--- src/rtl/simple_fifo_wr_arbiter.sv ---
// ============================================================================
// Module   : simple_fifo_wr_arbiter
// Function : Round-robin arbiter sharing one simple_fifo write port among N
//            producers, with occupancy tracking that includes its own
//            in-flight write.
// Revision : 1.0 - initial release
// ============================================================================
`default_nettype none

module simple_fifo_wr_arbiter #(
    parameter int WIDTH = 16,
    parameter int DEPTH = 8,
    parameter int N     = 4
) (
    input  logic               clk,
    input  logic               reset,
    input  logic [N-1:0]       req,
    input  logic [N*WIDTH-1:0] req_data,
    output logic [N-1:0]       ack,
    output logic               fifo_we,
    output logic [WIDTH-1:0]   fifo_din,
    input  logic               fifo_full,
    input  logic [WIDTH-1:0]   fifo_count,
    output logic [2:0]         grant_id,
    output logic               busy
);

    localparam int               c_PW      = $clog2(N);
    localparam logic [WIDTH:0]   c_DEPTH   = (WIDTH + 1)'(DEPTH);
    localparam logic [N-1:0]     c_ACK_LSB = N'(1);
    localparam logic [c_PW-1:0]  c_LAST_RST = c_PW'(N - 1);

    logic [c_PW-1:0]  r_last;
    logic [WIDTH:0]   w_sum;
    logic             w_room;
    logic [N-1:0]     w_elig;
    logic             w_found;
    logic [c_PW-1:0]  w_gnt;
    logic [WIDTH-1:0] w_word;

    // The in-flight write is not yet visible in fifo_count, so count it here.
    assign w_sum  = {1'b0, fifo_count} + {{WIDTH{1'b0}}, fifo_we};
    assign w_room = !fifo_full && (w_sum < c_DEPTH);
    assign w_elig = req & ~ack;

    always_comb begin
        w_found = 1'b0;
        w_gnt   = r_last;
        for (int k = 1; k <= N; k++) begin
            if (!w_found && w_elig[c_PW'((int'(r_last) + k) % N)]) begin
                w_found = 1'b1;
                w_gnt   = c_PW'((int'(r_last) + k) % N);
            end
        end
    end

    always_comb begin
        w_word = '0;
        for (int i = 0; i < N; i++) begin
            if (c_PW'(i) == w_gnt) begin
                w_word = req_data[i*WIDTH +: WIDTH];
            end
        end
    end

    always_ff @(posedge clk or negedge reset) begin
        if (!reset) begin
            fifo_we  <= 1'b0;
            fifo_din <= '0;
            ack      <= '0;
            grant_id <= 3'd0;
            busy     <= 1'b0;
            r_last   <= c_LAST_RST;
        end else begin
            busy <= (|req) && !w_room;
            if (w_found && w_room) begin
                fifo_we  <= 1'b1;
                fifo_din <= w_word;
                ack      <= c_ACK_LSB << w_gnt;
                grant_id <= 3'(w_gnt);
                r_last   <= w_gnt;
            end else begin
                fifo_we  <= 1'b0;
                ack      <= '0;
            end
        end
    end

endmodule

`default_nettype wire

--- config.mk ---
export PLATFORM = ihp-sg13g2
export DESIGN_NAME = simple_fifo_wr_arbiter
export DESIGN_NICKNAME = d
export VERILOG_FILES = /design/src/rtl/simple_fifo_wr_arbiter.sv
export SDC_FILE = /design/constraint.sdc
export NUM_CORES = 1
export LEC_CHECK = 0
export BUFFER_PORTS_ARGS = -buffer_cell sg13g2_buf_4
export CAP_MARGIN = 20
export CORE_MARGIN = 18
export CORE_UTILIZATION = 45
export DETAILED_ROUTE_END_ITERATION = 8
export PLACE_DENSITY_LB_ADDON = 0.2
export SLEW_MARGIN = 25
export SYNTH_ARGS = -nofsm -noshare
export SYNTH_HDL_FRONTEND = slang
export SYNTH_SLANG_ARGS = --single-unit
export TNS_END_PERCENT = 100
--- constraint.sdc ---
create_clock -name clk -period 1.5 [get_ports clk]
set_input_delay 0.225 -clock clk [delete_from_list [all_inputs] [get_ports clk]]
set_output_delay 0.225 -clock clk [all_outputs]
set_load 0.01 [all_outputs]
== After elaboration in Yosys (flattened, before gate mapping) ==
Cells that the tools add are included.

* Flip-flop bits (word level): 26
* Output and inout bits: 25
* Word-level logic and storage cells: 61

* $add $sub $neg: 5
* Order comparisons: 5
* Equal/unequal tests: 3
* Shift-type cells: 1
* Multiplexer cells: 26
* Bitwise gates (word level): 2
* Reduce and logical (&&, ||, !) cells: 13

{| class="wikitable"
|+ Operator list
! operator !! count
|-
| 16-bit two-way mux || 4
|-
| 16-bit by 1-bit adder with 17-bit output || 1
|-
| 17-bit by 4-bit < comparator with 1-bit output, second input constant || 1
|-
| 2-bit by 4-bit < comparator with 1-bit output, second input constant || 4
|-
| 1-bit two-way mux || 13
|-
| 1-bit binary-select mux with 2-bit select || 4
|-
| 2-bit two-way mux || 4
|-
| 1-bit logical AND || 6
|-
| 1-bit logical NOT || 5
|-
| 2-bit by 1-bit adder with 2-bit output, second input constant || 2
|-
| 2-bit adder, second input constant || 2
|-
| 4-bit AND || 1
|-
| 2-bit == test, first input constant || 2
|-
| 4-bit two-way mux || 1
|-
| 4-bit inverter || 1
|-
| 4-bit OR reduction || 1
|-
| 1-bit by 2-bit left shift with 4-bit output, first input constant || 1
|-
| 1-bit by 2-bit == test with 1-bit output, first input constant || 1
|-
| 2-bit logical NOT || 1
|}

== Logic depth before layout (Yosys ltp) ==
Gate-level depths: netlist of run 1.

* Word-level depth: 20
* Depth in mapped cells: 8
* Depth with buffers taken out: 7

== Worst setup path before layout of run 1 ==
No wires, ideal clock.

* Path kind: input -> register
* Start point: input req[1]
* End point: register fifo_din[4]
* Setup time: 123 ps
* Arrival: 1172 ps
* Path slack: 204 ps
* Stages on the path: 8
* Path buffers: 2
* Cell sequence: nor2b_2 > nand3_1 > a221oi_1 > buf_8 > buf_8 > mux2_1 > a22oi_1 > o21ai_1

* Cells in the longest elaborated chain, start to end: 19
* Elaborated cells between the ends (all ways): 36
* Classes of those cells: eq/ne: 3; mux: 24; bitwise: 1; reduce/logical: 8

{| class="wikitable"
|+ Ends and longest elaborated chain
! item !! RTL line !! source
|-
| from (decl) || 17 || <nowiki>input logic [N-1:0] req,</nowiki>
|-
| 4-bit AND (*) || 44 || <nowiki>assign w_elig = req & ~ack;</nowiki>
|-
| 1-bit binary-select mux with 2-bit select || 50 || <nowiki>if (!w_found && w_elig[c_PW'((int'(r_last) + k) % N)]) begin</nowiki>
|-
| 1-bit two-way mux (implied by the code) (2 in series) || 50 ||
|-
| 1-bit two-way mux || 50 ||
|-
| 1-bit logical NOT || 50 ||
|-
| 1-bit logical AND || 50 ||
|-
| 1-bit two-way mux || 50 ||
|-
| 1-bit logical NOT || 50 ||
|-
| 1-bit logical AND || 50 ||
|-
| 1-bit two-way mux || 50 ||
|-
| 1-bit logical NOT || 50 ||
|-
| 1-bit logical AND || 50 ||
|-
| 2-bit two-way mux || 50 ||
|-
| 2-bit logical NOT || 60 || <nowiki>if (c_PW'(i) == w_gnt) begin</nowiki>
|-
| 16-bit two-way mux (4 in series) || 60 ||
|-
| to (signal assigned) || 78 || <nowiki>fifo_din <= w_word;</nowiki>
|-
| to (decl) || 21 || <nowiki>output logic [WIDTH-1:0] fifo_din,</nowiki>
|}

Mark *: on every way between the ends. The rest lies on a longest branch, timed or not. The select of a mux whose other input is x is not followed.
A chain may end at the register's enable or synchronous reset.

== Worst setup path after layout of run 1 ==
* Start point: register ack[1]
* End point: register fifo_din[11]

* Cells in the longest elaborated chain, start to end: 20
* Elaborated cells between the ends (all ways): 37
* Classes of those cells: eq/ne: 3; mux: 24; bitwise: 2; reduce/logical: 8

{| class="wikitable"
|+ Ends and longest elaborated chain
! item !! RTL line !! source
|-
| from (decl) || 19 || <nowiki>output logic [N-1:0] ack,</nowiki>
|-
| from (signal assigned) || 79 || <nowiki>ack <= c_ACK_LSB << w_gnt;</nowiki>
|-
| 4-bit inverter (*) || 44 ||
|-
| 4-bit AND (*) || 44 ||
|-
| 1-bit binary-select mux with 2-bit select || 50 ||
|-
| 1-bit two-way mux (implied by the code) (2 in series) || 50 ||
|-
| 1-bit two-way mux || 50 ||
|-
| 1-bit logical NOT || 50 ||
|-
| 1-bit logical AND || 50 ||
|-
| 1-bit two-way mux || 50 ||
|-
| 1-bit logical NOT || 50 ||
|-
| 1-bit logical AND || 50 ||
|-
| 1-bit two-way mux || 50 ||
|-
| 1-bit logical NOT || 50 ||
|-
| 1-bit logical AND || 50 ||
|-
| 2-bit two-way mux || 50 ||
|-
| 2-bit logical NOT || 60 ||
|-
| 16-bit two-way mux (4 in series) || 60 ||
|}

Marks and branches as above.

==> results.py, run 1 <==
metrics = {
    "sta": {
        "min_period_ns": 1.38,
        "slew_headroom_pct": 90.7,
        "max_freq_ghz": 0.727,
        "finalSetupViolCount": 0,
        "fin_ws_ns": 0.124,
        "drv_fanout": 0,
        "hold_ws_ns": 0.229,
        "drv_slew": 0,
        "finalCritPeriodShare_pct": 91.8,
        "worst_pin_slew_ns": 0.234,
        "rsz0062_at_grt": "false",
        "fin_skew_ns": 0.00200,
        "hold_viol_final": 0,
    },
    "power_and_ir_drop": {
        "switching_share_pct": 15.6,
        "combPwrFrac_pct": 16.3,
        "power.switching_mw": 0.213,
        "share_seq_of_total_power_pct": 63.4,
        "p_per_area_nw_per_um2": 300,
        "p_int_mw": 1.16,
        "p_clk_share_pct": 20.3,
        "leakage_nw": 131,
        "vdd_drop_max_mv": 2.65,
    },
    "floorplanning": {
        "fp-row-count": 20,
        "num_tap_cells": 0,
        "start_util_pct": 47.8,
        "ios": 112,
        "die-area_um2": 13500,
        "die_w_um": 116,
        "die_height_um": 116,
        "core-area_um2": 6020,
    },
    "status": {
        "status": "finished, final reports clean",
    },
    "finish": {
        "area_delta_synth_final_pct": 59.0,
        "num_antenna_cells": 0,
        "nNetsFinal": 375,
        "fin_area_um2": 4580,
        "final_util_pct": 76.0,
        "layout-drive-gt1-share_pct": 44.4,
    },
    "synth": {
        "yosysUniqueCellTypes": 28,
        "syn_area_per_cell_um2": 18.0,
        "synth_top_area_share_pct": 44.2,
        "yosysWarningCount": 1,
        "synth.most_common_cell": "mux2_1",
        "synth_cells": 160,
        "synthTopCellsByCount": "mux2_1, dfrbpq_1, inv_1",
        "synth_top_cell_by_area": "dfrbpq_1",
        "synth_area_leaders": "dfrbpq_1, mux2_1, a22oi_1",
        "seq_area_frac_synth_pct": 44.2,
        "synth_seq_cells": 26,
        "synth_nets": 247,
        "synthesis.area_um2": 2880,
        "synth_ff_type": "dfrbpq_1",
    },
    "routing": {
        "num_vias": 1550,
        "wl_per_cell_um": 26.8,
        "drt_wl_total_um": 7720,
        "dr.pass1.iters": 4,
        "drtIter0Drc": 61,
        "avgViaCountPerCell": 5.38,
        "remaining_drc_errors": 0,
        "antenna_left": 0,
    },
    "critical_path": {
        "worstPathArrival_ns": 1.45,
        "worstSetupStartpointType": "flip-flop",
        "crit_chain": "nor2b_2, nand3_1, a221oi_1, buf_2, buf_4, mux2_1, a22oi_1, o21ai_1",
        "critPathMaxStageDelay_ns": 0.21,
        "crit_type": "flip-flop to flip-flop",
        "worstPathRequired_ns": 1.58,
        "crit_slowest_cell": "dfrbpq_1",
        "worstSetupEndpointType": "flip-flop",
        "path_max_fanout": 7,
    },
    "placed_design": {
        "port_buffers": 110,
        "gp_congestion": 0.597,
        "dp.final_hpwl_um": 6630,
        "place_area_um2": 4490,
        "pre_cts_ws_ns": -0.0565,
    },
    "grt": {
        "grt_use_total_pct": 7.96,
        "grt_pass1_wl_um": 12000,
        "grt_pass1_vias": 1735,
        "grt_antenna_before_repair": 0,
        "grt_max_degree": 9,
        "grt_overflow": 0,
    },
    "clock_tree": {
        "htreeDepth": 2,
        "cts_tree": "built",
        "post-cts-setup-buffers": 0,
        "ctsLongestPathBuffers": 2,
        "cts_hold_buf": 0,
        "cts_root_buffer": "buf_4",
        "cts.clk_slew.worst_paths_ns": 0.05,
        "clock_latency_ns": 0.19,
        "cts_resized": 0,
        "cts_made_buffers": 5,
        "cts.sinks": 26,
    },
    "min_path": {
        "hold_class": "input port to asynchronous set/reset pin",
    },
    "job": {
        "max-cap-violations": 0,
    },
}
-- registers in the layout, indices dropped and copies added, names as in the netlist --
name / count
ack: 4
busy: 1
fifo_din: 16
fifo_we: 1
grant_id: 2
r_last: 2
-- per-layer routing --
| layer | track usage, % | wire [µm] | up-vias |
|---|---|---|---|
| Metal5 | 0 | 0 | - |
| Metal4 | 0 | 40 | 0 |
| Metal3 | 12.8 | 3460 | 6 |
| Metal2 | 19.9 | 4220 | 699 |
| Metal1 | - | - | 845 |
-- logic make-up after synthesis --
| kind of cell | synth area share [%] |
|---|---|
| AOI/OAI and AO/OA | 13.5 |
| buffers and inverters | 9.26 |
| DFF | 44.2 |
| muxes | 21.4 |
| other | 0.252 |
| and+or+nand+nor | 11.3 |
-- power by group through the flow --
stage,Combinational (mW),Sequential [mW],Clock (mW)
6_report,0.224,0.869,0.279
5_1_grt,0.239,0.868,0.314
4_1_cts,0.224,0.869,0.285
3_5_place_dp,0.223,0.881,0
3_3_place_gp,0.220,0.881,0
2_1_floorplan,0.0833,0.882,0
-- critical path, delay by kind of cell, from the launching register on --
| kind | cells | cell delay, ns |
|---|---|---|
| AND/OR/NAND/NOR | 2 | 0.21 |
| flip-flops | 1 | 0.21 |
| buffers and inverters | 2 | 0.31 |
| multiplexers | 1 | 0.17 |
| AO/OA/AOI/OAI | 3 | 0.36 |
-- worst paths after layout --
check                                to  slack (ns)  cells after the start        start
max                        fifo_din[11]        0.12                      8       ack[1]
min                         fifo_din[0]        0.23                      1        reset
max reg2reg                fifo_din[11]        0.12                      8       ack[1]
min reg2reg                 grant_id[0]        0.30                      2  grant_id[0]
max in group asynchronous          busy        0.97                      2        reset
min in group clk                   busy        0.24                      3       req[2]
-- placed cells by master (no fill, tap or decap), types with 2 or more instances in the layout --
| master | n |
|---|---|
| a21oi_1 | 2 |
| a221oi_1 | 2 |
| a22oi_1 | 16 |
| and2_1 | 4 |
| buf_1 | 11 |
| buf_2 | 7 |
| buf_4 | 118 |
| dfrbpq_1 | 26 |
| inv_1 | 20 |
| mux2_1 | 34 |
| nand2_1 | 3 |
| nand2b_1 | 2 |
| nor2_1 | 4 |
| nor2b_1 | 5 |
| nor3_1 | 4 |
| nor4_1 | 4 |
| o21ai_1 | 17 |
-- per-stage QoR --
stage	instances	TNS (ns)	power, mW
6_report	288	0	1.37
2_1_floorplan	160	0	0.965
4_1_cts	287	0	1.38
5_1_grt	288	0	1.42
3_5_place_dp	280	-0.622	1.10
3_3_place_gp	280	0	1.10
-- layout make-up --
type	count	area, µm²
Clock buffer	5	72.6
Timing Repair Buffer	131	1780
Tie cell	1	7.26
Inverter	18	98.0
Clock inverter	2	10.9
Multi-Input combinational cell	105	1330
Sequential cell	26	1270
Fill cell	276	1450
No activity file was read; power rests on OpenSTA's default activity.
==> run 2, diff against run 1 <==
Settings changed: PLACE_DENSITY from default to 0.9, PLACE_DENSITY_LB_ADDON 0.2 to default.
==> run 2 against run 1 <==
- non-clock buffer count fell by 1
- clock-buffer cell count stayed put
- final cell count fell by 0.35%
- clock skew is 0.0031 ns higher
- critical path depth stayed put
- first-iteration DRC count grew 8.2%
- core utilization grew 0.75 points
- worst setup slack gained 0.029 ns
- sequential power about the same
- cell area increased by 0.99%
- maximum frequency increased by 2.1%
- largest power group unchanged
==> results.py, run 2 (synthesis results as in run 1) <==
metrics = {
    "power_and_ir_drop": {
        "vdd_drop_max_mv": 2.55,
        "p_per_area_nw_per_um2": 297,
        "leakage_nw": 130,
        "total_power_mw": 1.38,
    },
    "floorplanning": {
        "start_util_pct": 47.8,
        "die_height_um": 116,
        "num_tap_cells": 0,
        "ios": 112,
        "die-area_um2": 13500,
        "core-area_um2": 6020,
        "die_w_um": 116,
        "fp-row-count": 20,
    },
    "grt": {
        "grt_overflow": 0,
        "use_metal3_pct": 11.4,
        "grt_pass1_vias": 1722,
        "grt_max_degree": 9,
        "grt_antenna_before_repair": 0,
        "gr-usage-metal4_pct": 0,
        "grt_use_metal2_pct": 23.0,
        "grt_pass1_wl_um": 12100,
        "gr-max-usage-layer": "Metal2",
        "grt_use_total_pct": 8.21,
    },
    "critical_path": {
        "crit_path_start": "ack[1]",
        "path_max_fanout": 8,
        "crit_type": "flip-flop to flip-flop",
        "worstPathArrival_ns": 1.43,
        "r2r_end": "fifo_din[0]",
        "worstPathRequired_ns": 1.58,
        "crit_slowest_cell": "dfrbpq_1",
        "critPathTopFamily": "compound AO/OA/AOI/OAI gates",
        "crit_chain": "nor2b_2, nand3_1, a221oi_1, buf_2, buf_8, mux2_1, a22oi_1, o21ai_1",
        "crit_buf_inv": 2,
        "worstSetupEndpointType": "flip-flop",
        "critPathMaxStageDelay_ns": 0.20,
        "worstSetupStartpointType": "flip-flop",
        "path_depth": 8,
        "rrSetupSlack_ns": 0.15,
        "reg2reg_depth": 8,
        "r2r-start": "ack[1]",
    },
    "clock_tree": {
        "cts_tree": "built",
        "cts_made_buffers": 5,
        "cts_root_buffer": "buf_4",
        "clock_latency_ns": 0.20,
        "cts.clk_slew.worst_paths_ns": 0.05,
        "cts.sinks": 26,
        "post-cts-setup-buffers": 0,
        "ctsLongestPathBuffers": 2,
        "cts_hold_buf": 0,
        "htreeDepth": 2,
        "cts_resized": 0,
    },
    "sta": {
        "drv_slew": 0,
        "rsz0062_at_grt": "false",
        "max_freq_ghz": 0.742,
        "finalSetupViolCount": 0,
        "fin_skew_ns": 0.00509,
        "hold_viol_final": 0,
        "finalCritPeriodShare_pct": 89.8,
        "min_period_ns": 1.35,
        "worst_pin_slew_ns": 0.211,
        "slew_headroom_pct": 91.6,
        "drv_fanout": 0,
    },
    "finish": {
        "fin_area_um2": 4620,
        "largest_reg_flops": 16,
        "num_antenna_cells": 0,
        "largest_register": "fifo_din",
        "nNetsFinal": 374,
        "final_common_cell": "buf_4",
        "nFillCells": 270,
        "area_delta_synth_final_pct": 60.6,
        "layout-drive-gt1-share_pct": 44.6,
        "top_regs": "fifo_din: 16 flops, ack: 4 flops",
        "mostFrequentLayoutCells": "buf_4, mux2_1, dfrbpq_1",
    },
    "routing": {
        "avgViaCountPerCell": 5.40,
        "wl_metal3_um": 3030,
        "metal2Wirelength_um": 4810,
        "antenna_left": 0,
        "drtIter0Drc": 66,
        "num_vias": 1549,
        "drt_wl_total_um": 8010,
        "wl_per_cell_um": 27.9,
        "dr.pass1.iters": 4,
        "remaining_drc_errors": 0,
        "wl_metal4_um": 168,
    },
    "placed_design": {
        "gp_congestion": 0.563,
        "place_area_um2": 4540,
        "dp.final_hpwl_um": 6990,
        "port_buffers": 110,
    },
    "status": {
        "status": "finished, final reports clean",
    },
    "job": {
        "max-cap-violations": 0,
    },
    "min_path": {
        "hold_class": "input port to asynchronous set/reset pin",
    },
}
## run 2: cell count changes in the layout (fill, tap and decap cells not counted), sizes merged
cell	previous run	this run
buf	136	135
## run 2: through the flow
| stage | cells | hold WS [ns] | util, % | setup TNS, ns | worst slack [ns] |
|---|---|---|---|---|---|
| after floorplan | 160 | 0.291 | - | 0 | 0.204 |
| after global placement | 280 | 0.286 | 75.4 | 0 | 0.0893 |
| after detailed placement | 280 | 0.293 | 75.4 | -0.00155 | -0.00155 |
| after CTS | 287 | 0.209 | 76.7 | 0 | 0.141 |
| after global routing | 287 | 0.201 | 76.7 | 0 | 0.00723 |
| final | 287 | 0.217 | 76.7 | 0 | 0.152 |
## run 2: routing by layer
| metal | vias up | share of wire (%) |
|---|---|---|
| Metal1 | 848 | - |
| Metal2 | 673 | 60 |
| Metal3 | 28 | 38 |
| Metal4 | 0 | 2.1 |
| Metal5 | - | 0 |
## run 2: worst max path at each step
stage / to / slack [ns]
2_1_floorplan: fifo_din[4] / 0.20
5_1_grt: fifo_din[0] / 0.007
4_1_cts: fifo_din[0] / 0.14
3_5_place_dp: fifo_din[0] / -0.002
3_3_place_gp: fifo_din[11] / 0.09
6_report: fifo_din[0] / 0.15
## run 2: report_power, final
part	internal, mW	total, mW	switching, mW
Clock	0.127	0.275	0.147
Sequential	0.869	0.870	0.000945
Combinational	0.168	0.231	0.0626
## run 2: final cells by class
cell class	instances	area (µm²)	share of cell area [%]
timing repair buffer	130	1830	39.6
tie	1	7.26	0.157
clock inverter	2	10.9	0.235
sequential	26	1270	27.6
clock buffer	5	72.6	1.57
multi-input combinational	105	1330	28.8
inverter	18	98.0	2.12
==> run 3, diff against run 2 <==
Settings changed: PLACE_DENSITY 0.9 to 0.82.
Clock period 1.5 ns to 1.4 ns, I/O delays scaled along.
==> run 3 against run 2 <==
- critical path depth unchanged
- sequential share of layout area shrank 0.64 points
- clock power increased by 2%
- global-route usage fell by 0.28 points
- register-to-register slack worse by 0.098 ns
- via count grew 3.4%
- first-iteration DRC count up 23%
- combinational power is 9.5% higher
- critical endpoint is now fifo_din[7]
- largest cell class unchanged
==> results.py, run 3 (synthesis results as in run 1) <==
metrics = {
    "floorplanning": {
        "num_tap_cells": 0,
        "die_w_um": 116,
        "die_height_um": 116,
        "ios": 112,
        "core-area_um2": 6020,
        "die-area_um2": 13500,
        "fp-row-count": 20,
        "start_util_pct": 47.8,
    },
    "finish": {
        "largest_register": "fifo_din",
        "layout-drive-gt1-share_pct": 45.6,
        "mostFrequentLayoutCells": "buf_4, mux2_1, dfrbpq_1",
        "final_util_pct": 78.8,
        "nFillCells": 251,
        "num_antenna_cells": 0,
        "nNetsFinal": 383,
        "fin_area_um2": 4750,
        "largest_reg_flops": 16,
        "final_common_cell": "buf_4",
        "area_delta_synth_final_pct": 64.8,
        "top_regs": "fifo_din: 16 flops, ack: 4 flops",
    },
    "sta": {
        "fin_tns_setup_ns": 0,
        "hold_ws_ns": 0.232,
        "fin_ws_ns": 0.0544,
        "finalSetupViolCount": 0,
        "slew_headroom_pct": 91.1,
        "rsz0062_at_grt": "true",
        "fin_skew_ns": 0.00250,
        "finalCritPeriodShare_pct": 96.1,
        "max_freq_ghz": 0.743,
        "hold_viol_final": 0,
        "drv_slew": 0,
        "min_period_ns": 1.35,
        "worst_pin_slew_ns": 0.223,
        "drv_fanout": 0,
    },
    "placed_design": {
        "pre_cts_ws_ns": -0.0680,
        "gp_congestion": 0.573,
        "port_buffers": 110,
        "dp.final_hpwl_um": 6940,
        "place_area_um2": 4590,
    },
    "status": {
        "status": "finished, final reports clean",
    },
    "critical_path": {
        "crit_buf_inv": 2,
        "worstPathRequired_ns": 1.47,
        "path_max_fanout": 5,
        "crit_slowest_cell": "a221oi_1",
        "path_common_cell": "buf_4",
        "worstPathArrival_ns": 1.42,
        "worstSetupStartpointType": "flip-flop",
        "worstSetupEndpointType": "flip-flop",
        "crit_type": "flip-flop to flip-flop",
        "crit_chain": "nor2b_2, nand3_1, a221oi_1, buf_4, buf_4, mux2_1, a22oi_1, o21ai_1",
        "critPathMaxStageDelay_ns": 0.23,
        "critPathTopFamily": "compound AO/OA/AOI/OAI gates",
    },
    "routing": {
        "drt_wl_total_um": 7930,
        "wl_per_cell_um": 26.8,
        "metal2Wirelength_um": 4410,
        "remaining_drc_errors": 0,
        "num_vias": 1601,
        "wl_metal4_um": 214,
        "wl_metal3_um": 3310,
        "drtIter0Drc": 81,
        "dr.pass1.iters": 4,
        "avgViaCountPerCell": 5.41,
        "top_layer": "Metal4",
        "antenna_left": 0,
    },
    "clock_tree": {
        "cts_made_buffers": 5,
        "cts_tree": "built",
        "cts.clk_slew.worst_paths_ns": 0.05,
        "htreeDepth": 2,
        "clock_latency_ns": 0.19,
        "ctsLongestPathBuffers": 2,
        "cts.sinks": 26,
        "cts_root_buffer": "buf_4",
    },
    "grt": {
        "grt_max_degree": 9,
        "grt_pass1_wl_um": 12000,
        "grt_overflow": 0,
        "grt_antenna_before_repair": 0,
        "grt_pass1_vias": 1734,
        "grt_use_total_pct": 7.93,
    },
    "power_and_ir_drop": {
        "vdd_drop_max_mv": 2.73,
        "p_per_area_nw_per_um2": 309,
        "leakage_nw": 126,
    },
    "min_path": {
        "hold_class": "input port to asynchronous set/reset pin",
    },
    "job": {
        "max-cap-violations": 0,
    },
}
run 3: per-stage QoR:
step | total power [mW] | std cells
after global routing | 1.51 | 296
after CTS | 1.46 | 293
final | 1.47 | 296
after global placement | 1.19 | 286
after detailed placement | 1.19 | 286
after floorplan | 1.03 | 160
run 3: final timing paths:
kind                        startpoint          end  slack, ns  cells past startpoint
hold reg to reg            grant_id[0]  grant_id[0]       0.30                      2
max in group asynchronous        reset  fifo_din[3]       0.88                      2
setup / recovery                ack[1]  fifo_din[7]       0.05                      8
hold / removal                   reset  fifo_din[4]       0.23                      1
setup reg to reg                ack[1]  fifo_din[7]       0.05                      8
min in group clk                req[0]         busy       0.25                      3
run 3: layout make-up:
cell class,count,area (µm²),area share [%]
timing repair buffer,139,1940,40.8
multi-input combinational,105,1340,28.3
sequential,26,1280,26.9
inverter,18,98.0,2.06
clock buffer,5,72.6,1.53
clock inverter,2,10.9,0.229
tie,1,7.26,0.153
run 3: report_power, final:
group          internal [mW]  total, mW  switching [mW]
registers              0.931      0.932         0.00100
logic                  0.185      0.253          0.0681
clock network          0.136      0.280           0.144
total                   1.25       1.47           0.213
run 3: what timing repair did:
action / CTS / global route
hold buffers: 0 / 0
setup buffers: 0 / 4
setup endpoints to repair: 0 / 16
resized for setup: 0 / 8
run 3: metal layers:
metal,global-route usage (%),vias to the layer above
Metal2,21.1,709
Metal1,-,863
Metal5,0,-
Metal4,0.453,0
Metal3,11.5,29
